The PDK used here is ASAP7 with modified .lib files: the timing, capacitance and power values were changed, while the .lef, .gds and wire RC files are unchanged. All results below are for the modified .lib, and differ from what the original PDK gives.

$ cat config.mk
export PLATFORM = asap7
export DESIGN_NAME = dmem_arbiter
export DESIGN_NICKNAME = d
export VERILOG_FILES = /design/src/rtl/dmem_arbiter_pkg.sv /design/src/rtl/dmem_rr_pick.sv /design/src/rtl/dmem_arbiter.sv
export SDC_FILE = /design/constraint.sdc
export NUM_CORES = 1
export LEC_CHECK = 0
export BC_NLDM_LIB_FILES = /design/modified/asap7sc7p5t_AO_RVT_FF_nldm_211120.lib /design/modified/asap7sc7p5t_INVBUF_RVT_FF_nldm_220122.lib /design/modified/asap7sc7p5t_OA_RVT_FF_nldm_211120.lib /design/modified/asap7sc7p5t_SIMPLE_RVT_FF_nldm_211120.lib /design/modified/asap7sc7p5t_SEQ_RVT_FF_nldm_220123.lib
export BUFFER_PORTS_ARGS = -buffer_cell BUFx2_ASAP7_75t_R
export CAP_MARGIN = 15
export CORE_UTILIZATION = 30
export CORNER = BC
export CTS_CLUSTER_SIZE = 25
export DETAILED_ROUTE_END_ITERATION = 10
export PLACE_DENSITY = 0.85
export SKIP_CTS_REPAIR_TIMING = 1
export SLEW_MARGIN = 15
export SYNTH_ARGS = -nofsm -noshare
export SYNTH_HDL_FRONTEND = slang
export SYNTH_HIERARCHICAL = 1
export SYNTH_MINIMUM_KEEP_SIZE = 0
export SYNTH_SLANG_ARGS = --single-unit
$ cat constraint.sdc
# times in ps, capacitances in fF
create_clock -name clk_i -period 277 [get_ports clk_i]
set_input_delay 55.4 -clock clk_i [delete_from_list [all_inputs] [get_ports clk_i]]
set_output_delay 55.4 -clock clk_i [all_outputs]
set_load 10 [all_outputs]
$ cat src/rtl/dmem_arbiter_pkg.sv
// rtl/dmem_arbiter_pkg.sv - shared types and constants for the data-memory arbiter
package dmem_arbiter_pkg;

  localparam int DMEM_DEPTH = 32;
  localparam int DMEM_AW    = 32;

  typedef enum logic [1:0] {
    IDLE   = 2'd0,
    LOCK_A = 2'd1,
    LOCK_B = 2'd2
  } arb_state_e;

  typedef enum logic {
    PORT_A = 1'b0,
    PORT_B = 1'b1
  } port_id_e;

  function automatic port_id_e other_port(input port_id_e p);
    return (p == PORT_A) ? PORT_B : PORT_A;
  endfunction

endpackage

$ cat src/rtl/dmem_rr_pick.sv
// rtl/dmem_rr_pick.sv - two-way round-robin grant picker honouring the lock state
module dmem_rr_pick
  import dmem_arbiter_pkg::*;
(
  input  logic       a_req,
  input  logic       b_req,
  input  port_id_e   prio,
  input  arb_state_e state,
  output logic       a_gnt,
  output logic       b_gnt
);

  always_comb begin
    a_gnt = 1'b0;
    b_gnt = 1'b0;
    case (state)
      // Lock holder owns the memory even while idle; the other side waits.
      LOCK_A: a_gnt = a_req;
      LOCK_B: b_gnt = b_req;
      default: begin
        if (a_req && (!b_req || prio == PORT_A)) begin
          a_gnt = 1'b1;
        end else if (b_req) begin
          b_gnt = 1'b1;
        end
      end
    endcase
  end

endmodule

$ cat src/rtl/dmem_arbiter.sv
// rtl/dmem_arbiter.sv - shares the single-port data memory between CPU (A) and loader (B)
module dmem_arbiter
  import dmem_arbiter_pkg::*;
#(
  parameter int DEPTH = DMEM_DEPTH,
  parameter int AW    = DMEM_AW
) (
  input  logic          clk_i,
  input  logic          rst_n_i,

  input  logic          a_req_i,
  input  logic          a_we_i,
  input  logic          a_lock_i,
  input  logic [AW-1:0] a_addr_i,
  input  logic [31:0]   a_wdata_i,
  output logic          a_gnt_o,
  output logic          a_rvalid_o,
  output logic [31:0]   a_rdata_o,
  output logic          a_err_o,

  input  logic          b_req_i,
  input  logic          b_we_i,
  input  logic          b_lock_i,
  input  logic [AW-1:0] b_addr_i,
  input  logic [31:0]   b_wdata_i,
  output logic          b_gnt_o,
  output logic          b_rvalid_o,
  output logic [31:0]   b_rdata_o,
  output logic          b_err_o,

  output logic [AW-1:0] mem_addr_o,
  output logic [31:0]   mem_wdata_o,
  output logic          mem_read_o,
  output logic          mem_write_o,
  input  logic [31:0]   mem_rdata_i
);

  localparam logic [AW-1:0] ADDR_LIMIT = AW'(DEPTH);

  arb_state_e state_q;
  port_id_e   prio_q;
  logic       a_gnt;
  logic       b_gnt;
  logic       a_in_range;
  logic       b_in_range;
  logic       sel_we;
  logic       sel_in_range;
  logic       access_ok;
  logic       a_rvalid_q;
  logic       a_err_q;
  logic       b_rvalid_q;
  logic       b_err_q;

  dmem_rr_pick u_pick (
    .a_req (a_req_i),
    .b_req (b_req_i),
    .prio  (prio_q),
    .state (state_q),
    .a_gnt (a_gnt),
    .b_gnt (b_gnt)
  );

  assign a_gnt_o = a_gnt;
  assign b_gnt_o = b_gnt;

  assign a_in_range = (a_addr_i < ADDR_LIMIT);
  assign b_in_range = (b_addr_i < ADDR_LIMIT);

  assign mem_addr_o   = b_gnt ? b_addr_i   : a_addr_i;
  assign mem_wdata_o  = b_gnt ? b_wdata_i  : a_wdata_i;
  assign sel_we       = b_gnt ? b_we_i     : a_we_i;
  assign sel_in_range = b_gnt ? b_in_range : a_in_range;

  // Strobes are suppressed during reset so a discarded access cannot touch memory.
  assign access_ok   = (a_gnt | b_gnt) & sel_in_range & rst_n_i;
  assign mem_read_o  = access_ok & ~sel_we;
  assign mem_write_o = access_ok & sel_we;

  always_ff @(posedge clk_i) begin
    if (!rst_n_i) begin
      state_q    <= IDLE;
      prio_q     <= PORT_A;
      a_rvalid_q <= 1'b0;
      a_err_q    <= 1'b0;
      b_rvalid_q <= 1'b0;
      b_err_q    <= 1'b0;
    end else begin
      a_rvalid_q <= a_gnt & ~a_we_i & a_in_range;
      a_err_q    <= a_gnt & ~a_in_range;
      b_rvalid_q <= b_gnt & ~b_we_i & b_in_range;
      b_err_q    <= b_gnt & ~b_in_range;

      case (state_q)
        IDLE: begin
          // A locking grant keeps prio, so fairness resumes where it left off.
          if (a_gnt) begin
            if (a_lock_i) state_q <= LOCK_A;
            else          prio_q  <= other_port(PORT_A);
          end else if (b_gnt) begin
            if (b_lock_i) state_q <= LOCK_B;
            else          prio_q  <= other_port(PORT_B);
          end
        end
        LOCK_A: begin
          if (!a_req_i || !a_lock_i) state_q <= IDLE;
        end
        LOCK_B: begin
          if (!b_req_i || !b_lock_i) state_q <= IDLE;
        end
        default: state_q <= IDLE;
      endcase
    end
  end

  assign a_rvalid_o = a_rvalid_q;
  assign a_err_o    = a_err_q;
  assign b_rvalid_o = b_rvalid_q;
  assign b_err_o    = b_err_q;

  // Data bus is zeroed when not valid so stale reads never leak to the other port.
  assign a_rdata_o = a_rvalid_q ? mem_rdata_i : 32'h0;
  assign b_rdata_o = b_rvalid_q ? mem_rdata_i : 32'h0;

endmodule

$ cat asap7_excerpts/config.mk
# Some lines of asap7/config.mk
# The design's config.mk overrides what is set with ?=.
export DONT_USE_CELLS          = *x1p*_ASAP7* *xp*_ASAP7*
export DONT_USE_CELLS          += SDF* ICG*
export MIN_ROUTING_LAYER       ?= M2
export MIN_CLK_ROUTING_LAYER   ?= M4
export MAX_ROUTING_LAYER       ?= M7
$ cat asap7_excerpts/tech.lef
# Some lines of asap7/lef/asap7_tech_1x_201209.lef
LAYER M2
  TYPE ROUTING ;
  DIRECTION HORIZONTAL ;
  WIDTH 0.018 ;
  PITCH 0.045 0.036 ;
END M2
LAYER M3
  TYPE ROUTING ;
  DIRECTION VERTICAL ;
  PITCH 0.036 ;
  WIDTH 0.018 ;
END M3
LAYER M4
  TYPE ROUTING ;
  DIRECTION HORIZONTAL ;
  PITCH 0.048 ;
  WIDTH 0.024 ;
END M4
LAYER M5
  TYPE ROUTING ;
  DIRECTION VERTICAL ;
  PITCH 0.048 ;
  WIDTH 0.024 ;
END M5
LAYER M6
  TYPE ROUTING ;
  DIRECTION HORIZONTAL ;
  PITCH 0.064 ;
  WIDTH 0.032 ;
END M6
LAYER M7
  TYPE ROUTING ;
  DIRECTION VERTICAL ;
  PITCH 0.064 ;
  WIDTH 0.032 ;
  TYPE ROUTING ;
  DIRECTION VERTICAL ;
END M7
# Some lines of asap7/lef/asap7sc7p5t_28_R_1x_220121a.lef
SITE asap7sc7p5t
  CLASS CORE ;
  SIZE 0.054 BY 0.270 ;
END asap7sc7p5t
$ cat asap7_excerpts/setRC.tcl
# Some lines of asap7/setRC.tcl
# kohm/um and fF/um, for estimates until the routed wires are extracted.
set_layer_rc -layer M2 -resistance 4.62311E-02 -capacitance 1.84542E-01
set_layer_rc -layer M3 -resistance 3.63251E-02 -capacitance 1.53955E-01
set_layer_rc -layer M4 -resistance 2.03083E-02 -capacitance 1.89434E-01
set_layer_rc -layer M5 -resistance 1.93005E-02 -capacitance 1.71593E-01
set_layer_rc -layer M6 -resistance 1.18619E-02 -capacitance 1.76146E-01
set_layer_rc -layer M7 -resistance 1.25311E-02 -capacitance 1.47030E-01
set_wire_rc -signal -resistance 3.23151E-02 -capacitance 1.73323E-01
set_wire_rc -clock -resistance 5.13971E-02 -capacitance 1.44549E-01
$ cat asap7_excerpts/modified/cells.lib
/* modified .lib: these are not the original PDK's values */
/* An excerpt, not the whole library; the values are the modified ones that the flow read. It holds,
   for a selection of cell families, the type with the most total area after synthesis of run 1.
   Some cells of the worst setup path after synthesis of run 1 are included. Delay tables are given
   for some arcs of that path, cut to the rows and columns near its slews and loads. The other
   tables are samples, cut to their first index points. Units and nominal conditions, the same in
   each file, are given once. Everything else is left out. */
/* /design/modified/asap7sc7p5t_AO_RVT_FF_nldm_211120.lib (modified) */
library (asap7sc7p5t_AO_RVT_FF_nldm_211120) {
  delay_model : table_lookup;
  capacitive_load_unit (1,ff);
  leakage_power_unit : "1pW";
  time_unit : "1ps";
  voltage_unit : "1V";
  input_threshold_pct_fall : 50;
  input_threshold_pct_rise : 50;
  nom_voltage : 0.77;
  output_threshold_pct_fall : 50;
  output_threshold_pct_rise : 50;
  slew_lower_threshold_pct_fall : 10;
  slew_lower_threshold_pct_rise : 10;
  slew_upper_threshold_pct_fall : 90;
  slew_upper_threshold_pct_rise : 90;
  lu_table_template (delay_template_7x7_x1) {
    variable_1 : input_net_transition;
    variable_2 : total_output_net_capacitance;
  }
  power_lut_template (power_template_7x7_x1) {
    variable_1 : input_transition_time;
    variable_2 : total_output_net_capacitance;
  }
  cell (AO21x1_ASAP7_75t_R) {
    area : 0.08748;
    leakage_power () {
      value : 69.7128;
    }
    pin (Y) {
      direction : output;
      function : "(A1 * A2) + (B)";
      timing () {
        related_pin : "A1";
        timing_sense : positive_unate;
        timing_type : combinational;
        cell_fall (delay_template_7x7_x1) {
          index_1 ("10, 20, 40");
          index_2 ("2.88, 5.76, 11.52");
          values ( \
            "19.331, 25.4976, 37.4319", \
            "21.9131, 28.0847, 40.0279", \
            "25.7996, 32.0704, 44.0546" \
          );
        }
      }
      internal_power () {
        related_pin : "B";
        when : "(!A1 * !A2)";
        rise_power (power_template_7x7_x1) {
          index_1 ("5, 10");
          index_2 ("0.72, 1.44");
          values ( \
            "0.0759834, 0.079558", \
            "0.072335, 0.0752764" \
          );
        }
      }
    }
    pin (A1) {
      direction : input;
      capacitance : 0.682009;
      rise_capacitance : 0.682009;
      fall_capacitance : 0.672757;
    }
    pin (A2) {
      direction : input;
      capacitance : 0.69759;
      rise_capacitance : 0.69759;
      fall_capacitance : 0.697401;
    }
    pin (B) {
      direction : input;
      capacitance : 0.697909;
      rise_capacitance : 0.6895;
      fall_capacitance : 0.697909;
    }
  }
}
/* /design/modified/asap7sc7p5t_INVBUF_RVT_FF_nldm_220122.lib (modified) */
library (asap7sc7p5t_INVBUF_RVT_FF_nldm_211120) {
  lu_table_template (delay_template_7x7_x1) {
    variable_1 : input_net_transition;
    variable_2 : total_output_net_capacitance;
  }
  cell (BUFx2_ASAP7_75t_R) {
    area : 0.0729;
    leakage_power () {
      value : 52.1872;
    }
    pin (Y) {
      direction : output;
      function : "A";
    }
    pin (A) {
      direction : input;
      capacitance : 0.646287;
      rise_capacitance : 0.646287;
      fall_capacitance : 0.645911;
    }
  }
  cell (BUFx3_ASAP7_75t_R) {
    area : 0.08748;
    pin (Y) {
      direction : output;
      function : "A";
      timing () {
        related_pin : "A";
        timing_sense : positive_unate;
        timing_type : combinational;
        cell_fall (delay_template_7x7_x1) {
          index_1 ("10, 20, 40, 80");
          index_2 ("5.76, 11.52");
          values ( \
            "26.9845, 34.1359", \
            "31.582, 38.7525", \
            "38.7826, 46.0942", \
            "48.8646, 56.3476" \
          );
        }
      }
    }
    pin (A) {
      direction : input;
      capacitance : 0.776735;
      rise_capacitance : 0.77657;
      fall_capacitance : 0.776735;
    }
  }
  cell (INVx1_ASAP7_75t_R) {
    area : 0.04374;
    leakage_power () {
      value : 28.3761;
    }
    pin (Y) {
      direction : output;
      function : "!A";
      timing () {
        related_pin : "A";
        timing_sense : negative_unate;
        timing_type : combinational;
        cell_fall (delay_template_7x7_x1) {
          index_1 ("20, 40, 80, 160");
          index_2 ("1.44, 2.88");
          values ( \
            "14.7323, 20.8204", \
            "18.8742, 27.1067", \
            "23.9612, 34.8304", \
            "29.8771, 44.4612" \
          );
        }
      }
    }
    pin (A) {
      direction : input;
      capacitance : 0.847808;
      rise_capacitance : 0.847761;
      fall_capacitance : 0.847808;
    }
  }
}
/* /design/modified/asap7sc7p5t_OA_RVT_FF_nldm_211120.lib (modified) */
library (asap7sc7p5t_OA_RVT_FF_nldm_211120) {
  lu_table_template (delay_template_7x7_x1) {
    variable_1 : input_net_transition;
    variable_2 : total_output_net_capacitance;
  }
  cell (OA21x2_ASAP7_75t_R) {
    area : 0.10206;
    leakage_power () {
      value : 119.577;
    }
    pin (Y) {
      direction : output;
      function : "(A1 * B) + (A2 * B)";
      timing () {
        related_pin : "A2";
        timing_sense : positive_unate;
        timing_type : combinational;
        cell_rise (delay_template_7x7_x1) {
          index_1 ("10, 20");
          index_2 ("11.52, 23.04");
          values ( \
            "29.2465, 43.5229", \
            "31.7736, 46.0481" \
          );
        }
      }
    }
    pin (A1) {
      direction : input;
      capacitance : 0.624541;
      rise_capacitance : 0.616221;
      fall_capacitance : 0.624541;
    }
    pin (A2) {
      direction : input;
      capacitance : 0.654975;
      rise_capacitance : 0.654975;
      fall_capacitance : 0.654905;
    }
    pin (B) {
      direction : input;
      capacitance : 0.642684;
      rise_capacitance : 0.642684;
      fall_capacitance : 0.635545;
    }
  }
}
/* /design/modified/asap7sc7p5t_SIMPLE_RVT_FF_nldm_211120.lib (modified) */
library (asap7sc7p5t_SIMPLE_RVT_FF_nldm_250407) {
  lu_table_template (delay_template_7x7) {
    variable_1 : input_net_transition;
    variable_2 : total_output_net_capacitance;
  }
  power_lut_template (power_template_7x7) {
    variable_1 : input_transition_time;
    variable_2 : total_output_net_capacitance;
  }
  cell (AND2x2_ASAP7_75t_R) {
    area : 0.08748;
    cell_leakage_power : 91.3895;
    leakage_power () {
      value : 91.3895;
    }
    pin (Y) {
      direction : output;
      function : "(A * B)";
      timing () {
        related_pin : "A";
        timing_sense : positive_unate;
        timing_type : combinational;
        cell_rise (delay_template_7x7) {
          index_1 ("5, 10, 20");
          index_2 ("1.44, 2.88");
          values ( \
            "13.0472, 15.2813", \
            "13.9181, 16.15", \
            "15.4723, 17.7161" \
          );
        }
      }
      internal_power () {
        related_pin : "B";
        rise_power (power_template_7x7) {
          index_1 ("5, 10");
          index_2 ("1.44, 2.88");
          values ( \
            "0.381133, 0.39386", \
            "0.37537, 0.386495" \
          );
        }
      }
    }
    pin (A) {
      direction : input;
      capacitance : 0.565527;
      rise_capacitance : 0.565527;
      fall_capacitance : 0.554236;
    }
    pin (B) {
      direction : input;
      capacitance : 0.577011;
      rise_capacitance : 0.576139;
      fall_capacitance : 0.577011;
    }
  }
  cell (MAJx2_ASAP7_75t_R) {
    area : 0.13122;
    cell_leakage_power : 153.564;
    leakage_power () {
      value : 153.564;
    }
    pin (Y) {
      direction : output;
      function : "(A * B) + (A * C) + (B * C)";
      timing () {
        related_pin : "A";
        timing_sense : positive_unate;
        timing_type : combinational;
        cell_rise (delay_template_7x7) {
          index_1 ("5, 10, 20");
          index_2 ("1.44, 2.88");
          values ( \
            "15.5736, 17.983", \
            "16.9271, 19.3328", \
            "19.6046, 22.0031" \
          );
        }
      }
    }
    pin (A) {
      direction : input;
      capacitance : 0.726098;
      rise_capacitance : 0.726098;
      fall_capacitance : 0.725761;
    }
    pin (B) {
      direction : input;
      capacitance : 1.37577;
      rise_capacitance : 1.36362;
      fall_capacitance : 1.37577;
    }
    pin (C) {
      direction : input;
      capacitance : 1.18477;
      rise_capacitance : 1.18196;
      fall_capacitance : 1.18477;
    }
  }
  cell (NAND2x1_ASAP7_75t_R) {
    area : 0.08748;
    cell_leakage_power : 81.0553;
    leakage_power () {
      value : 81.0553;
    }
    pin (Y) {
      direction : output;
      function : "(!A) + (!B)";
      timing () {
        related_pin : "A";
        timing_sense : negative_unate;
        timing_type : combinational;
        cell_rise (delay_template_7x7) {
          index_1 ("5, 10");
          index_2 ("0.72, 1.44, 2.88");
          values ( \
            "7.52229, 9.46448, 13.2398", \
            "9.11216, 11.066, 14.867" \
          );
        }
      }
    }
    pin (A) {
      direction : input;
      capacitance : 1.2732;
      rise_capacitance : 1.2732;
      fall_capacitance : 1.23347;
    }
    pin (B) {
      direction : input;
      capacitance : 1.27505;
      rise_capacitance : 1.27315;
      fall_capacitance : 1.27505;
    }
  }
  cell (NOR2x1_ASAP7_75t_R) {
    area : 0.08748;
    cell_leakage_power : 43.5793;
    leakage_power () {
      value : 43.5793;
    }
    pin (Y) {
      direction : output;
      function : "(!A * !B)";
      timing () {
        related_pin : "A";
        timing_sense : negative_unate;
        timing_type : combinational;
        cell_rise (delay_template_7x7) {
          index_1 ("5, 10, 20");
          index_2 ("0.72, 1.44, 2.88");
          values ( \
            "8.16867, 10.443, 14.8912", \
            "9.63594, 11.9828, 16.4533", \
            "11.5263, 14.3244, 19.2918" \
          );
        }
      }
    }
    pin (A) {
      direction : input;
      capacitance : 1.30733;
      rise_capacitance : 1.2633;
      fall_capacitance : 1.30733;
    }
    pin (B) {
      direction : input;
      capacitance : 1.32503;
      rise_capacitance : 1.32503;
      fall_capacitance : 1.32268;
    }
  }
  cell (OR4x1_ASAP7_75t_R) {
    area : 0.10206;
    cell_leakage_power : 45.0715;
    leakage_power () {
      value : 45.0715;
    }
    pin (Y) {
      direction : output;
      function : "(A) + (B) + (C) + (D)";
      timing () {
        related_pin : "A";
        timing_sense : positive_unate;
        timing_type : combinational;
        cell_rise (delay_template_7x7) {
          index_1 ("5, 10, 20");
          index_2 ("0.72, 1.44, 2.88");
          values ( \
            "13.5933, 16.3999, 21.6636", \
            "15.5355, 18.3456, 23.6246", \
            "18.2128, 21.0789, 26.4029" \
          );
        }
      }
    }
    pin (A) {
      direction : input;
      capacitance : 0.604376;
      rise_capacitance : 0.604376;
      fall_capacitance : 0.60295;
    }
    pin (B) {
      direction : input;
      capacitance : 0.564553;
      rise_capacitance : 0.553972;
      fall_capacitance : 0.564553;
    }
    pin (C) {
      direction : input;
      capacitance : 0.563347;
      rise_capacitance : 0.551693;
      fall_capacitance : 0.563347;
    }
    pin (D) {
      direction : input;
      capacitance : 0.580008;
      rise_capacitance : 0.567336;
      fall_capacitance : 0.580008;
    }
  }
}
/* /design/modified/asap7sc7p5t_SEQ_RVT_FF_nldm_220123.lib (modified) */
library (asap7sc7p5t_SEQ_RVT_FF_nldm_220123) {
  lu_table_template (delay_template_7x7) {
    variable_1 : input_net_transition;
    variable_2 : total_output_net_capacitance;
  }
  power_lut_template (passive_power_template_7x1) {
    variable_1 : input_transition_time;
  }
  cell (DFFHQNx1_ASAP7_75t_R) {
    area : 0.2916;
    leakage_power () {
      value : 191.386;
    }
    pin (QN) {
      direction : output;
      function : "IQN";
      timing () {
        related_pin : "CLK";
        timing_sense : non_unate;
        timing_type : rising_edge;
        cell_fall (delay_template_7x7) {
          index_1 ("5, 10, 20");
          index_2 ("1.44, 2.88, 5.76");
          values ( \
            "28.9891, 33.6681, 40.8447", \
            "30.2269, 34.907, 42.0827", \
            "32.4268, 37.102, 44.2801" \
          );
        }
      }
    }
    pin (CLK) {
      direction : input;
      capacitance : 0.595091;
      rise_capacitance : 0.589892;
      fall_capacitance : 0.595091;
      internal_power () {
        when : "(!D * !QN)";
        fall_power (passive_power_template_7x1) {
          index_1 ("5, 10, 20");
          values ( \
            "0.642345, 0.63716, 0.632546" \
          );
        }
      }
    }
    pin (D) {
      direction : input;
      capacitance : 0.708339;
      rise_capacitance : 0.708339;
      fall_capacitance : 0.705952;
    }
    ff (IQN,IQNN) {
      clocked_on : "CLK";
      next_state : "!D";
    }
  }
}
# results with the modified .lib
Word-level counts from Yosys, hierarchy flattened:

Index checks and enable logic that the tools add are counted.

* register bits after elaboration: 7
* input port bits: 168

* reductions and logical operators: 12
* bitwise operators: 17
* mux-type cells: 22
* eq/ne operators: 9
* $lt $le $gt $ge: 2

Operators with widths (number)
* $mux W32: 4
* $lt A32 B6 Y1 const B: 2
* $mux W2: 6
* $and A1 B1 Y1: 10
* $mux W1: 9
* $ne A3 B3 Y1 const B: 3
* $ne A2 B2 Y1 const B: 3
* $not A1 Y1: 6
* $pmux W2 S3: 1
* $reduce_and A5 Y1: 1
* $logic_not A1 Y1: 4
* $pmux W1 S2: 2
* $reduce_and A4 Y1: 1
* $logic_or A1 B1 Y1: 3
* $eq A2 B1 Y1 const B: 1
* $eq A2 B2 Y1 const B: 1
* $logic_not A2 Y1: 1
* $ne A2 B1 Y1 const B: 1
* $reduce_bool A2 Y1: 1
* $logic_and A1 B1 Y1: 1
* $or A1 B1 Y1: 1

Depth between registers and ports, before layout:

Gate-level depths: netlist of run 1.

* depth in word-level cells: 9
* mapped depth: 9

By module:

Netlist of run 1, hierarchy kept.

By module, submodules not included
* dmem_arbiter: area each 25.763 um^2, cells each 278, times used 1
* dmem_rr_pick: area each 0.816 um^2, cells each 8, times used 1

Worst setup path before layout of run 1:

No wires, ideal clock.

* kind: register to output
* start: register state_q[1]
* end: output mem_addr_o[22]
* slack: -39.1 ps
* data required time: 221.6 ps
* path buffers: 2
* stages on the path, launching flop included: 9
* data arrival time: 260.7 ps
* path through: DFFHQNx1 INVx1 INVx3 AOI22x1 OA21x2 INVx1 BUFx3 BUFx2 AO21x1

* cells in the longest elaborated chain, start to end: 3

RTL lines
* start: declaration: RTL line dmem_arbiter.sv:40 `arb_state_e state_q;`
* start signal: assignment: RTL line dmem_arbiter.sv:81 `state_q <= IDLE;`
* start signal: assignment: RTL line dmem_arbiter.sv:97 `if (a_lock_i) state_q <= LOCK_A;`
* start signal: assignment: RTL line dmem_arbiter.sv:100 `if (b_lock_i) state_q <= LOCK_B;`
* $eq A2 B2 Y1 or $eq A2 B1 Y1 (tied branches): RTL line dmem_rr_pick.sv:16 `case (state)`
* $pmux W1 S2 *: RTL line dmem_rr_pick.sv:16
* named net b_gnt_o: RTL line dmem_arbiter.sv:26 `output logic b_gnt_o,`
* $mux W32 *: RTL line dmem_arbiter.sv:69 `assign mem_addr_o = b_gnt ? b_addr_i : a_addr_i;`
* end: declaration: RTL line dmem_arbiter.sv:31 `output logic [AW-1:0] mem_addr_o,`

The timed path passes the listed nets; every way through them passes the cells marked *.

Final worst setup path of run 1:

* start: register state_q[1]
* end: output mem_read_o

* cells in the longest elaborated chain, start to end: 6

RTL lines
* $eq A2 B2 Y1 or $eq A2 B1 Y1 (tied branches): RTL line dmem_rr_pick.sv:16
* $pmux W1 S2: RTL line dmem_rr_pick.sv:16
* $or A1 B1 Y1 or $mux W1 (tied branches): RTL line dmem_arbiter.sv:75, dmem_arbiter.sv:72
* $and A1 B1 Y1 (2 in series): RTL line dmem_arbiter.sv:75 `assign access_ok = (a_gnt | b_gnt) & sel_in_range & rst_n_i;`
* $and A1 B1 Y1 *: RTL line dmem_arbiter.sv:76 `assign mem_read_o = access_ok & ~sel_we;`
* end: declaration: RTL line dmem_arbiter.sv:33 `output logic mem_read_o,`

Mark *: on every way between the ends. The rest lies on a longest branch, timed or not.

The excerpt's cells in the synthesized netlist of run 1:

Instances and area
* AND2x2: number 130, area 11.372 um^2
* AO21x1: number 65, area 5.686 um^2
* DFFHQNx1: number 7, area 2.041 um^2
* BUFx2: number 21, area 1.531 um^2
* OR4x1: number 8, area 0.816 um^2
* INVx1: number 14, area 0.612 um^2
* NOR2x1: number 6, area 0.525 um^2
* NAND2x1: number 5, area 0.437 um^2
* OA21x2: number 2, area 0.204 um^2
* MAJx2: number 1, area 0.131 um^2
* BUFx3: number 1, area 0.087 um^2
* types not in the excerpt (14): number 26, area 3.135 um^2
* total: number 286, area 26.579 um^2

Slew, load and delay along the worst setup path after synthesis of run 1:

No wires, ideal clock.

* kind: register to output
* clock arrival at the launching flip-flop: 0.0 ps

Arcs
* DFFHQNx1: arc CLK to QN, edges rise to fall, slew at the input 0.0 ps, load 3.28 fF, arc delay 33.4 ps, arrival at the output 33.4 ps
* INVx1: arc A to Y, edges fall to rise, slew at the input 21.5 ps, load 3.11 fF, arc delay 24.8 ps, arrival at the output 58.2 ps
* INVx3: arc A to Y, edges rise to fall, slew at the input 33.3 ps, load 4.17 fF, arc delay 16.7 ps, arrival at the output 74.9 ps
* AOI22x1: arc A2 to Y, edges fall to rise, slew at the input 20.6 ps, load 0.65 fF, arc delay 10.9 ps, arrival at the output 85.7 ps
* OA21x2: arc A2 to Y, edges rise to rise, slew at the input 15.6 ps, load 14.73 fF, arc delay 34.6 ps, arrival at the output 120.4 ps
* INVx1: arc A to Y, edges rise to fall, slew at the input 44.0 ps, load 2.63 fF, arc delay 26.4 ps, arrival at the output 146.8 ps
* BUFx3: arc A to Y, edges fall to fall, slew at the input 32.8 ps, load 6.30 fF, arc delay 36.9 ps, arrival at the output 183.7 ps
* BUFx2: arc A to Y, edges fall to fall, slew at the input 21.4 ps, load 6.73 fF, arc delay 38.3 ps, arrival at the output 221.9 ps
* AO21x1: arc A1 to Y, edges fall to fall, slew at the input 29.5 ps, load 10.00 fF, arc delay 38.8 ps, arrival at the output 260.7 ps

* data arrival time: 260.7 ps
* data required time: 221.6 ps
* slack: -39.1 ps

# results with the modified .lib
==> metrics list, run 1 <==
- Required time of the critical path: 222 ps
* Total Power Consumption: 0.526 mW
- Grouping stages by cell kind, the critical path spends the most delay in buffers and inverters.
* Global route overflow: 0
- Chip height: 11.4 um
- The routed design has 1360 um of wire.
- Final RePlAce weighted congestion: 0.613
- The synthesized netlist occupies a cell area of 26.6 um2.
* Cell count of the worst reg-to-reg path: 11
* Pre-CTS WS: -21.8 ps
* Share of the clock period used by the worst path after layout: 117%
* Placed wire-length estimate: 1130 um
- For the worst-skew pair, the clock arrives at the later sink with an insertion delay of 43 ps.
- Clock tree synthesis inserted a total of 3 buffers.
* Violated checks: setup timing
- DRC viols: 0
* Number of placed instances, taps included: 655
- Clock tree synthesis selected as its root buffer the cell BUFx2.
- Setup repair after global routing could not meet its margin everywhere.
- H-tree lvl count: 1
* Proportion of layout cells with a drive suffix above 1: 86.5%
- List of cells traversed by the critical path: INVx3 > INVx3 > NOR2x1 > OA21x2 > BUFx6f > INVx5 > AND5x1 > AO33x2 > BUFx6f
- Counting along the longest clock path gives a buffer depth of 2.
- In this run the remaining antenna-violating nets after routing total 0.
* Clock-pin slew on the worst setup and hold paths: 17 ps
- The core region is 85.8 um2.
* Pwr/cell area: 8850 nW/um2
- For the finished layout, the period the worst path requires is 325 ps.
- The detailed router put a total of 390 um of wire on M2.
- Highest net fanout along the worst path: 6
* Worst flop-to-flop path endpoint: prio_q$_SDFFE_PN0P_
* Post-route setup slack: -48.1 ps
- Across the routed clock network, the largest skew measured is 1.71 ps.
- Area Overhead vs Synth: 124%
* Source of the worst hold timing path: b_lock_i
- For this run, the slowest stage of the critical path takes 41 ps.
- The setup check on the worst reg-to-reg path leaves a slack of 28 ps.
- The via count of the first global-routing pass came to 4013.
- Summed over all instances, the cell type with the most area after synthesis is AND2x2.
- Summed over all nets, wire length on M4 after detailed routing comes to 226 um.
- Entering global routing, the biggest net connects 39 pins.
- Critical path start-end classification: register to output pin
* Count of non-filler cells in the finished layout: 669
- The startpoint identified for the worst register-to-register timing path is state_q[1]$_SDFFE_PN0P_.
- The repair_antennas step left the layout with diodes totalling 0.
* Initial cell density of the core: 31.0%
- Worst-margin pin slew: 85.9 ps
- Setup violations remaining at the end of the flow were counted as 67.
- Max-slew violation total from the final report: 0
* Detailed-routing iteration count for the pre-antenna-repair pass: 2
- TritonCTS built the clock tree.
- Data arrival, critical path: 270 ps
- Placed inst area: 51.8 um2
* LEAKAGE: 34.2 nW
- Worst slew slack as a fraction of its limit: 73.2%
- The floorplan step set the die width to 11.4 um.
- For this run, the number of Yosys warnings is 33.
- Commonest cells after routing, fill and taps aside: BUFx2, AND2x2, BUFx6f
- Kind of path behind the tightest hold check: input port to register
- For this run, the total global-route usage over all layers was measured as 10.8%.
* Sequential share of the synthesized area: 7.68%
* Result of the run: finished with violations
- Across the run, the number of max-cap violations was 0.
- Row count: 34
- In the routed layout, each cell is associated on average with a via count of 6.03.
- The hold violation total from the final report came to 0.
* Wire length per cell: 2.04 um
- Count of state elements after synthesis: 7
- The critical path contains buffers and inverters numbering 5 combined.
- Across the VDD grid, the largest voltage drop is 2.57 mV.
* Number of port buffers: 303
* Net count, final: 770
- Global-route wire length before repair: 1890 um
- Cells fill 69.3% of the core in the end.
- Most common cell after layout, fill and taps aside: BUFx2
- Min-Delay Endpoint: state_q[1]$_SDFFE_PN0P_
- Worst hold margin: 33.7 ps
- Top cells by area, synth: AND2x2, AO21x1, DFFHQNx1
- Along the worst hold path, the cell count comes to 2.
- After routing, the total negative slack on setup checks comes to -2794 ps.
- Total length of routed M3 wires: 631 um
- Die Footprint: 130 um2
- Critical-path top delay cell: DFFHQNx2
- STA classifies the critical path endpoint as an output pin.
* Highest Clock Rate: 3080 MHz
* Gate Count Post-Synth: 286
- With fillers left out, the area of the finished cells amounts to 59.4 um2.
* TritonCTS Sinks: 7
- Count of unique library cells instantiated by Yosys: 25
- Mean area per synthesized cell: 0.0929 um2
- Number of violations reported at the end of detailed-routing iteration 0: 59
- The routed layout has 4036 vias.
- 304 I/O pins were placed.
- Worst setup SP type: register
- Proportion of netlist area held by the largest area contributor: 42.8%
- The number of nets in the synthesized netlist is 454.
Yosys cell counts, drive strengths merged:
library cell and instances:
OA21 2, AO33 1, AOI22 1, DFFHQN 7
AND3 2, NOR2 6, AO32 1, AND4 4
INV 15, OR5 4, OR4 8, AND2 131
NAND2 5, AO22 1, MAJ 1, AO21 65
NOR3 1, AOI21 2, BUF 22, AND5 5
OR3 2
where the power goes:
| part | leakage, nW | internal, mW | switching, mW |
|---|---|---|---|
| combinational | 32.5 | 0.192 | 0.263 |
| clock | 0.104 | 0.0168 | 0.0153 |
| sequential | 1.56 | 0.0360 | 0.00207 |
| total | 34.2 | 0.245 | 0.281 |
kinds of logic after synthesis:
group | after synthesis | synth area share, %
adders and majority gates | 1 | 0.494
AOI/OAI and AO/OA | 73 | 25.1
DFF | 7 | 7.68
buffers and inverters | 37 | 8.67
and+or+nand+nor | 168 | 58.1
registers in the layout, summed over array words and instances (netlist names):
| signal | count |
|---|---|
| a_err_o | 1 |
| b_err_o | 1 |
| a_rvalid_o | 1 |
| prio_q | 1 |
| b_rvalid_o | 1 |
| state_q | 2 |
worst max path at each step:
stage,from,endpoint,slack [ps],depth (start not counted)
6_report,state_q[1]$_SDFFE_PN0P_,mem_read_o,-48,9
5_1_grt,state_q[1]$_SDFFE_PN0P_,mem_addr_o[12],-56,9
4_1_cts,state_q[1]$_SDFFE_PN0P_,mem_addr_o[23],-60,8
3_5_place_dp,b_addr_i[23],mem_read_o,-22,6
3_3_place_gp,b_addr_i[23],mem_read_o,-22,6
2_1_floorplan,state_q[1]$_SDFFE_PN0P_,mem_addr_o[22],-0.8,8
per-layer routing:
layer,vias to the layer above,track usage (%),part of all wire (%)
M7,-,0,0
M6,0,0,0
M5,0,6.62,8.4
M4,153,7.24,17
M3,419,20.5,46
M2,1877,19.1,29
M1,1587,-,-
layout make-up:
cell class | count | area, um2
Multi-Input combinational cell | 242 | 22.9
Tap cell | 68 | 1.98
Sequential cell | 7 | 2.07
Fill cell | 438 | 26.3
Timing Repair inverter | 1 | 0.102
Timing Repair Buffer | 332 | 31.3
Inverter | 15 | 0.802
Clock buffer | 4 | 0.292
(Power assumes the default switching activity.)
==> run 2: changes to the inputs <==
--- a/config.mk
+++ b/config.mk
@@ -7,12 +7,13 @@
 export LEC_CHECK = 0
 export BC_NLDM_LIB_FILES = /design/modified/asap7sc7p5t_AO_RVT_FF_nldm_211120.lib /design/modified/asap7sc7p5t_INVBUF_RVT_FF_nldm_220122.lib /design/modified/asap7sc7p5t_OA_RVT_FF_nldm_211120.lib /design/modified/asap7sc7p5t_SIMPLE_RVT_FF_nldm_211120.lib /design/modified/asap7sc7p5t_SEQ_RVT_FF_nldm_220123.lib
 export BUFFER_PORTS_ARGS = -buffer_cell BUFx2_ASAP7_75t_R
-export CAP_MARGIN = 15
+export CAP_MARGIN = 40
 export CORE_UTILIZATION = 30
 export CORNER = BC
 export CTS_CLUSTER_SIZE = 25
 export DETAILED_ROUTE_END_ITERATION = 10
 export PLACE_DENSITY = 0.85
+export SETUP_SLACK_MARGIN = 40.0
 export SKIP_CTS_REPAIR_TIMING = 1
 export SLEW_MARGIN = 15
 export SYNTH_ARGS = -nofsm -noshare
==> constraint.sdc (replaced) <==
# times in ps, capacitances in fF
create_clock -name clk_i -period 277 [get_ports clk_i]
set_input_delay 55.4 -clock clk_i [delete_from_list [all_inputs] [get_ports clk_i]]
set_output_delay 55.4 -clock clk_i [all_outputs]
set_load 0.5 [all_outputs]
# results with the modified .lib
==> run 2 against run 1 <==
  * Worst hold slack worse by 3.4 ps
  * Final area shrank 9.6%
  * Clock-buffer cell count unchanged
  * The run still ends with setup timing unresolved
  * Clock skew rose by 0.59 ps
==> metrics list, run 2 (synthesis results as in run 1) <==
* Highest Clock Rate: 3230 MHz (was 3080 MHz)
* List of cells traversed by the critical path: INVx2 > INVx3 > NOR2x1 > OA21x2 > BUFx6f > AND2x2 > AO21x1 > BUFx2 (was INVx3 > INVx3 > NOR2x1 > OA21x2 > BUFx6f > INVx5 > AND5x1 > AO33x2 > BUFx6f)
- Worst setup SP type: register (unchanged)
* Net count, final: 765 (was 770)
- Number of port buffers: 303 (unchanged)
- The most crowded layer after global routing is M2 (was M3).
- Pwr/cell area: 5660 nW/um2 (was 8850 nW/um2)
* Worst-margin pin slew: 64.8 ps (was 85.9 ps)
* Highest net fanout along the worst path: 22 (was 6)
- Min Clock Period, post-route: 310 ps (was 325 ps)
- Violated checks: setup timing (unchanged)
- Buffering stage count on the worst path with inverters included: 4 (was 5)
- The share of the clock period used by the worst path after layout was 112% (was 117%).
* Most common cell after layout, fill and taps aside: BUFx2 (unchanged)
* Count of non-filler cells in the finished layout: 664 (was 669)
* Critical Path End Type: output pin (unchanged)
- The critical path data required time is 222 ps (about the same).
- Max VDD drop: 1.40 mV (was 2.57 mV)
- Result of the run: finished with violations (unchanged).
- The number of sinks driven by the clock tree was 7 (unchanged).
- Critical path start-end classification: register to output pin (unchanged)
* Routing usage on M3: 21.4% (was 20.5%)
* Max-slew violation total from the final report: 0 (unchanged)
- Number of placed instances, taps included: 648 (was 655)
- The pin count of the biggest net entering global routing was 35 (was 39).
- Data arrival, critical path: 254 ps (was 270 ps)
* Residual antenna-violating net count after detailed routing: 0 (unchanged)
* Ports: 304 (unchanged)
- The core area is 85.8 um2 (unchanged).
* CTS tree: done (unchanged)
- The height of the chip came to 11.4 um (unchanged).
* Width of the die: 11.4 um (unchanged)
- Clock-pin slew on the worst setup and hold paths: 17 ps (about the same)
- M2 track demand over resource: 22.2% (was 19.1%)
- The maximum number of buffers from clock root to sink came to 2 (unchanged).
- The CTS H-tree depth is 1 (unchanged).
- The global routing M4 resource utilization was 7.45% (was 7.24%).
- Area Overhead vs Synth: 102% (was 124%)
* Antenna Diode Count: 0 (unchanged)
- The number of buffers inserted during clock tree synthesis came to 3 (unchanged).
- Final setup skew: 2.29 ps (was 1.71 ps)
- The first-pass GRT wire length is 2000 um (was 1890 um).
- Final RePlAce weighted congestion: 0.635 (was 0.613)
- Clock latency at the later pin of the worst-skew pair: 43 ps (about the same)
* Worst slew slack as a fraction of its limit: 79.8% (was 73.2%)
- The reported leakage power is 30.2 nW (was 34.2 nW).
* Via-per-instance ratio: 6.13 (was 6.03)
- The total congestion overflow after global routing came to 0 (unchanged).
- Critical-path top delay cell: DFFHQNx1 (was DFFHQNx2)
- The via count of the first global-routing pass came to 4025 (was 4013).
- The area of the die was 130 um2 (unchanged).
* Post-route setup slack: -32.8 ps (was -48.1 ps)
- Total number of vias: 4069 (was 4036)
* Largest register by flop count: state_q (unchanged)
- Unrepaired setup endpoints after global routing: yes (unchanged)
- Wire length per cell: 2.08 um (was 2.04 um)
* Post-detailed-routing wire length: 1380 um (was 1360 um)
- Maximum single-stage delay on the critical path: 37 ps (was 41 ps)
- The initial core utilization came to 31.0% (unchanged).
- Commonest cells after routing, fill and taps aside: BUFx2, AND2x2, AO21x1 (was BUFx2, AND2x2, BUFx6f)
- Kind of path behind the tightest hold check: input port to register (unchanged)
- The post-place setup slack was -1.11 ps (was -21.8 ps).
* Dominant delay contributor by cell family on the critical path: buffers and inverters (unchanged)
* Combined global-route utilization of all metal layers: 11.5% (was 10.8%)
* Setup violators final: 66 (was 67)
- Final hold violation count: 0 (unchanged)
- The number of flip-flops in the largest register came to 2 (unchanged).
* DRC viols: 0 (unchanged)
- The number of placement rows came to 34 (unchanged).
- Detailed-routing iteration count for the pre-antenna-repair pass: 4 (was 2)
- Proportion of layout cells with a drive suffix above 1: 79.4% (was 86.5%)
- Number of violations reported at the end of detailed-routing iteration 0: 91 (was 59)
- Clock Root Buffer: BUFx2 (unchanged)
- The max-cap check violation count is 0 (unchanged).
* Placed wire-length estimate: 1170 um (was 1130 um)
-- run 2: cell count changes in the layout (fill, tap and decap cells not counted), sizes merged --
cell and change:
OA21 +1, BUF -6
-- run 2: worst paths after layout --
kind	startpoint	end	cells past startpoint	slack (ps)
max	state_q[1]$_SDFFE_PN0P_	mem_addr_o[24]	8	-33
min reg2reg	state_q[1]$_SDFFE_PN0P_	state_q[0]$_SDFFE_PN0P_	2	60
min	b_lock_i	state_q[1]$_SDFFE_PN0P_	2	30
max reg2reg	state_q[1]$_SDFFE_PN0P_	state_q[0]$_SDFFE_PN0P_	9	46
-- run 2: cell type report --
class	count	area, um2
inverters	15	0.802
well taps	68	1.98
multi-input cells	243	22.4
flip-flops and latches	7	2.04
fillers	425	32.0
clock buffers	4	0.292
repair buffers	326	26.1
repair inverters	1	0.0875
-- run 2: report_power, final --
| group | switching (mW) | internal, mW | total [mW] |
|---|---|---|---|
| clock network | 0.0153 | 0.0168 | 0.0320 |
| logic | 0.0985 | 0.136 | 0.234 |
| registers | 0.00163 | 0.0358 | 0.0375 |
| total | 0.115 | 0.188 | 0.304 |
-- run 2: per-layer routing --
layer / vias to the layer above / routed length (um) / part of all wire, %
M2: 1940 / 442 / 32
M4: 135 / 234 / 17
M7: - / 0 / 0
M1: 1579 / - / -
M3: 415 / 580 / 42
M5: 0 / 121 / 8.8
M6: 0 / 0 / 0
-- run 2: worst register-to-register path: stages (launching register included) --
cell and delay [ps]:
DFFHQNx1 37, INVx2 16, INVx3 15, NOR2x1 15, OA21x2 33, INVx6 25
BUFx12f 31, OR3x1 20, AO22x1 14, AND4x1 20
-- run 2: per-stage QoR --
stage | utilization (%) | setup TNS [ps] | hold WS (ps) | power, mW | area (um2)
after floorplan | - | 0 | 37.9 | 0.129 | 27.0
after global placement | 58.8 | 0 | 49.9 | 0.236 | 50.5
after detailed placement | 58.8 | -6.01 | 49.6 | 0.238 | 50.5
after CTS | 59.2 | -2305 | 29.3 | 0.270 | 50.8
after global routing | 62.6 | -2373 | 28.1 | 0.316 | 53.7
final | 62.6 | -1845 | 30.3 | 0.304 | 53.7
==> run 3: changes to the inputs <==
--- a/config.mk
+++ b/config.mk
@@ -8,11 +8,13 @@
 export BC_NLDM_LIB_FILES = /design/modified/asap7sc7p5t_AO_RVT_FF_nldm_211120.lib /design/modified/asap7sc7p5t_INVBUF_RVT_FF_nldm_220122.lib /design/modified/asap7sc7p5t_OA_RVT_FF_nldm_211120.lib /design/modified/asap7sc7p5t_SIMPLE_RVT_FF_nldm_211120.lib /design/modified/asap7sc7p5t_SEQ_RVT_FF_nldm_220123.lib
 export BUFFER_PORTS_ARGS = -buffer_cell BUFx2_ASAP7_75t_R
 export CAP_MARGIN = 40
-export CORE_UTILIZATION = 30
+export CELL_PAD_IN_SITES_DETAIL_PLACEMENT = 1
+export CELL_PAD_IN_SITES_GLOBAL_PLACEMENT = 2
+export CORE_UTILIZATION = 12
 export CORNER = BC
 export CTS_CLUSTER_SIZE = 25
 export DETAILED_ROUTE_END_ITERATION = 10
-export PLACE_DENSITY = 0.85
+export PLACE_DENSITY = 0.81
 export SETUP_SLACK_MARGIN = 40.0
 export SKIP_CTS_REPAIR_TIMING = 1
 export SLEW_MARGIN = 15
# results with the modified .lib
==> run 3 against run 2 <==
  * The flow still finishes with violations (setup timing)
  * Highest routed layer unchanged
  * Global-route usage is 5.7 points lower
  * Clock-buffer cell count is the same
  * Maximum frequency down 4.5%
  * Via count shrank 1.3%
==> metrics list, run 3 (synthesis results as in run 1) <==
- Result of the run: finished with violations (unchanged).
- Violated checks: setup timing (unchanged)
- The kind of critical path is register to output pin (unchanged).
* Proportion of layout cells with a drive suffix above 1: 79.8% (was 79.4%)
* Most common cell after layout, fill and taps aside: BUFx2 (unchanged)
* CTS tree: done (unchanged)
- Row count: 54 (was 34)
* Initial cell density of the core: 12.3% (was 31.0%)
- LEAKAGE: 30.2 nW (about the same)
- The hold path startpoint is b_lock_i (unchanged).
- The clock latency on the worst-skew pair came to 54 ps (was 43 ps).
- Pre-CTS WS: -3.07 ps (was -1.11 ps)
- The switching share of power is 37.1% (was 38.0%).
- Via count of the first global-routing pass: 3972 (was 4025)
- The wire length after detailed routing came to 1540 um (was 1380 um).
- The routed via count divided by cell count came to 5.68 (was 6.13).
* Pwr/cell area: 5630 nW/um2 (was 5660 nW/um2)
- The peak clock frequency supported by timing came to 3080 MHz (was 3230 MHz).
- The critical path data required time is 222 ps (about the same).
- Unrepaired setup endpoints after global routing: yes (unchanged)
- Fraction of power consumed by combinational cells: 73.9% (was 77.1%)
* Antenna Diode Count: 0 (unchanged)
- Filler Cell Count: 1303 (was 425)
- Worst setup SP type: register (unchanged)
* Critical Path End Type: output pin (unchanged)
* TritonCTS buffer count: 3 (unchanged)
- The master cell of the clock root buffer is BUFx4 (was BUFx2).
- Number of violations reported at the end of detailed-routing iteration 0: 27 (was 91)
- The post-route total power is 0.310 mW (was 0.304 mW).
- Max VDD drop: 1.12 mV (was 1.40 mV)
- Ports: 304 (unchanged)
- Max-slew violation total from the final report: 0 (unchanged)
- Net count, final: 768 (was 765)
* Int Power: 0.195 mW (was 0.188 mW)
* Number of maximum-capacitance constraint violations: 0 (unchanged)
* Kind of path behind the tightest hold check: input port to register (unchanged)
- Largest register by flop count: state_q (unchanged)
* Worst slew slack as a fraction of its limit: 83.5% (was 79.8%)
* Total number of vias: 4015 (was 4069)
* Wire length per cell: 2.18 um (was 2.08 um)
- Final hold violation count: 0 (unchanged)
- Width of the die: 16.9 um (was 11.4 um)
* Number of port buffers: 303 (unchanged)
- The accumulated negative setup slack is -2866 ps (was -1845 ps).
- Worst flop-to-flop path endpoint: prio_q$_SDFFE_PN0P_ (was state_q[0]$_SDFFE_PN0P_)
* Worst reg-to-reg setup slack: 41 ps (was 46 ps)
- The first-pass GRT wire length was 2150 um (was 2000 um).
- The height of the chip was 16.9 um (was 11.4 um).
- The pin count of the biggest net entering global routing is 34 (was 35).
* Net Sw Power: 0.115 mW (about the same)
* Die Footprint: 285 um2 (was 130 um2)
- Max reg flops: 2 (unchanged)
* Area of the multi-input gates: 22.5 um2 (was 22.4 um2)
* TritonCTS Sinks: 7 (unchanged)
- Clock-pin slew on the worst setup and hold paths: 16 ps (was 17 ps)
- The register area is 2.04 um2 (unchanged).
- The startpoint of the worst register-to-register path was state_q[1]$_SDFFE_PN0P_ (unchanged).
- The total congestion overflow after global routing came to 0 (unchanged).
- Final setup skew: 1.95 ps (was 2.29 ps)
* Area Overhead vs Synth: 107% (was 102%)
- Cell count of the worst reg-to-reg path: 11 (was 9)
* H-tree lvl count: 1 (unchanged)
- Data arrival, critical path: 269 ps (was 254 ps)
* Min Clock Period, post-route: 324 ps (was 310 ps)
* Worst-margin pin slew: 52.9 ps (was 64.8 ps)
* Share of the clock period used by the worst path after layout: 117% (was 112%)
- The detailed-placement wirelength estimate was 1340 um (was 1170 um).
- The final weighted congestion in routability-driven placement is 0.567 (was 0.635).
- Commonest cells after routing, fill and taps aside: BUFx2, AND2x2, AO21x1 (unchanged).
- The maximum number of buffers from clock root to sink was 2 (unchanged).
- Setup violators final: 67 (was 66)
* Residual antenna-violating net count after detailed routing: 0 (unchanged)
- Combined global-route utilization of all metal layers: 5.88% (was 11.5%)
- The final worst setup slack came to -47.4 ps (was -32.8 ps).
- The part of the power in the clock network came to 14.1% (was 10.5%).
- Detailed-routing iteration count for the pre-antenna-repair pass: 4 (unchanged)
- Number of cells traversed by the worst hold path: 2 (unchanged)
* Min-Delay Endpoint: state_q[1]$_SDFFE_PN0P_ (unchanged)
- The part of the total power dissipated in sequential elements was 12.1% (was 12.3%).
- The biggest fanout along the worst timing path was 19 (was 22).
* Core area: 217 um2 (was 85.8 um2)
- DRC viols: 0 (unchanged)
[run 3: changes by cell type in the layout (fill, tap and decap cells not counted)]
cell / delta
BUFx12f: -1
NAND2x1: -1
BUFx4: +3
BUFx2: -4
INVx5: +1
BUFx3: +6
INVx4: -1
INVx1: -1
INVx2: +2
INVx6: -1
NAND2x2: +1
BUFx6f: -1
[run 3: worst max path at each step]
stage	cells past startpoint	start	slack (ps)	endpoint
after CTS	8	prio_q$_SDFFE_PN0P_	-49	mem_wdata_o[3]
final	8	state_q[1]$_SDFFE_PN0P_	-47	mem_wdata_o[6]
after global placement	6	a_addr_i[23]	-2	mem_read_o
after global routing	8	state_q[1]$_SDFFE_PN0P_	-56	mem_addr_o[8]
after detailed placement	6	b_addr_i[23]	-3	mem_read_o
after floorplan	8	state_q[1]$_SDFFE_PN0P_	32	mem_read_o
[run 3: layer usage]
metal | global-route usage (%) | share of wire, % | vias up | wire length [um]
M7 | 0 | 0 | - | 0
M6 | 0 | 0 | 0 | 0
M5 | 3.03 | 9.1 | 0 | 140
M4 | 4.77 | 19 | 150 | 286
M3 | 9.81 | 38 | 381 | 594
M2 | 11.7 | 34 | 1899 | 521
M1 | - | - | 1585 | -
[run 3: area by class of cell]
type	instances	area share, %
well taps	108	5.72
multi-input cells	243	40.8
flip-flops and latches	7	3.71
repair buffers	329	47.5
repair inverters	1	0.106
inverters	15	1.46
clock buffers	4	0.689
[run 3: power by group through the flow]
stage | clock (mW) | combinational (mW) | sequential (mW)
2_1_floorplan | 0 | 0.0898 | 0.0389
3_3_place_gp | 0 | 0.205 | 0.0384
3_5_place_dp | 0 | 0.205 | 0.0384
4_1_cts | 0.0438 | 0.206 | 0.0373
5_1_grt | 0.0458 | 0.242 | 0.0375
6_report | 0.0436 | 0.229 | 0.0375
[run 3: metrics by stage]
stage	std cells	util [%]	cell area (um2)	hold slack (ps)
3_5_place_dp	690	24.0	51.9	48.8
2_1_floorplan	286	-	27.0	37.9
4_1_cts	694	24.1	52.2	20.6
6_report	707	25.4	55.0	21.4
3_3_place_gp	690	24.0	51.9	49.0
5_1_grt	707	25.4	55.0	20.9
[run 3: critical path: stages (launching register included)]
cell and delay, ps:
DFFHQNx1 35, INVx2 17, INVx3 14, NOR2x1 14, OA21x2 32, INVx5 22
BUFx12f 32, AO21x1 18, BUFx2 19
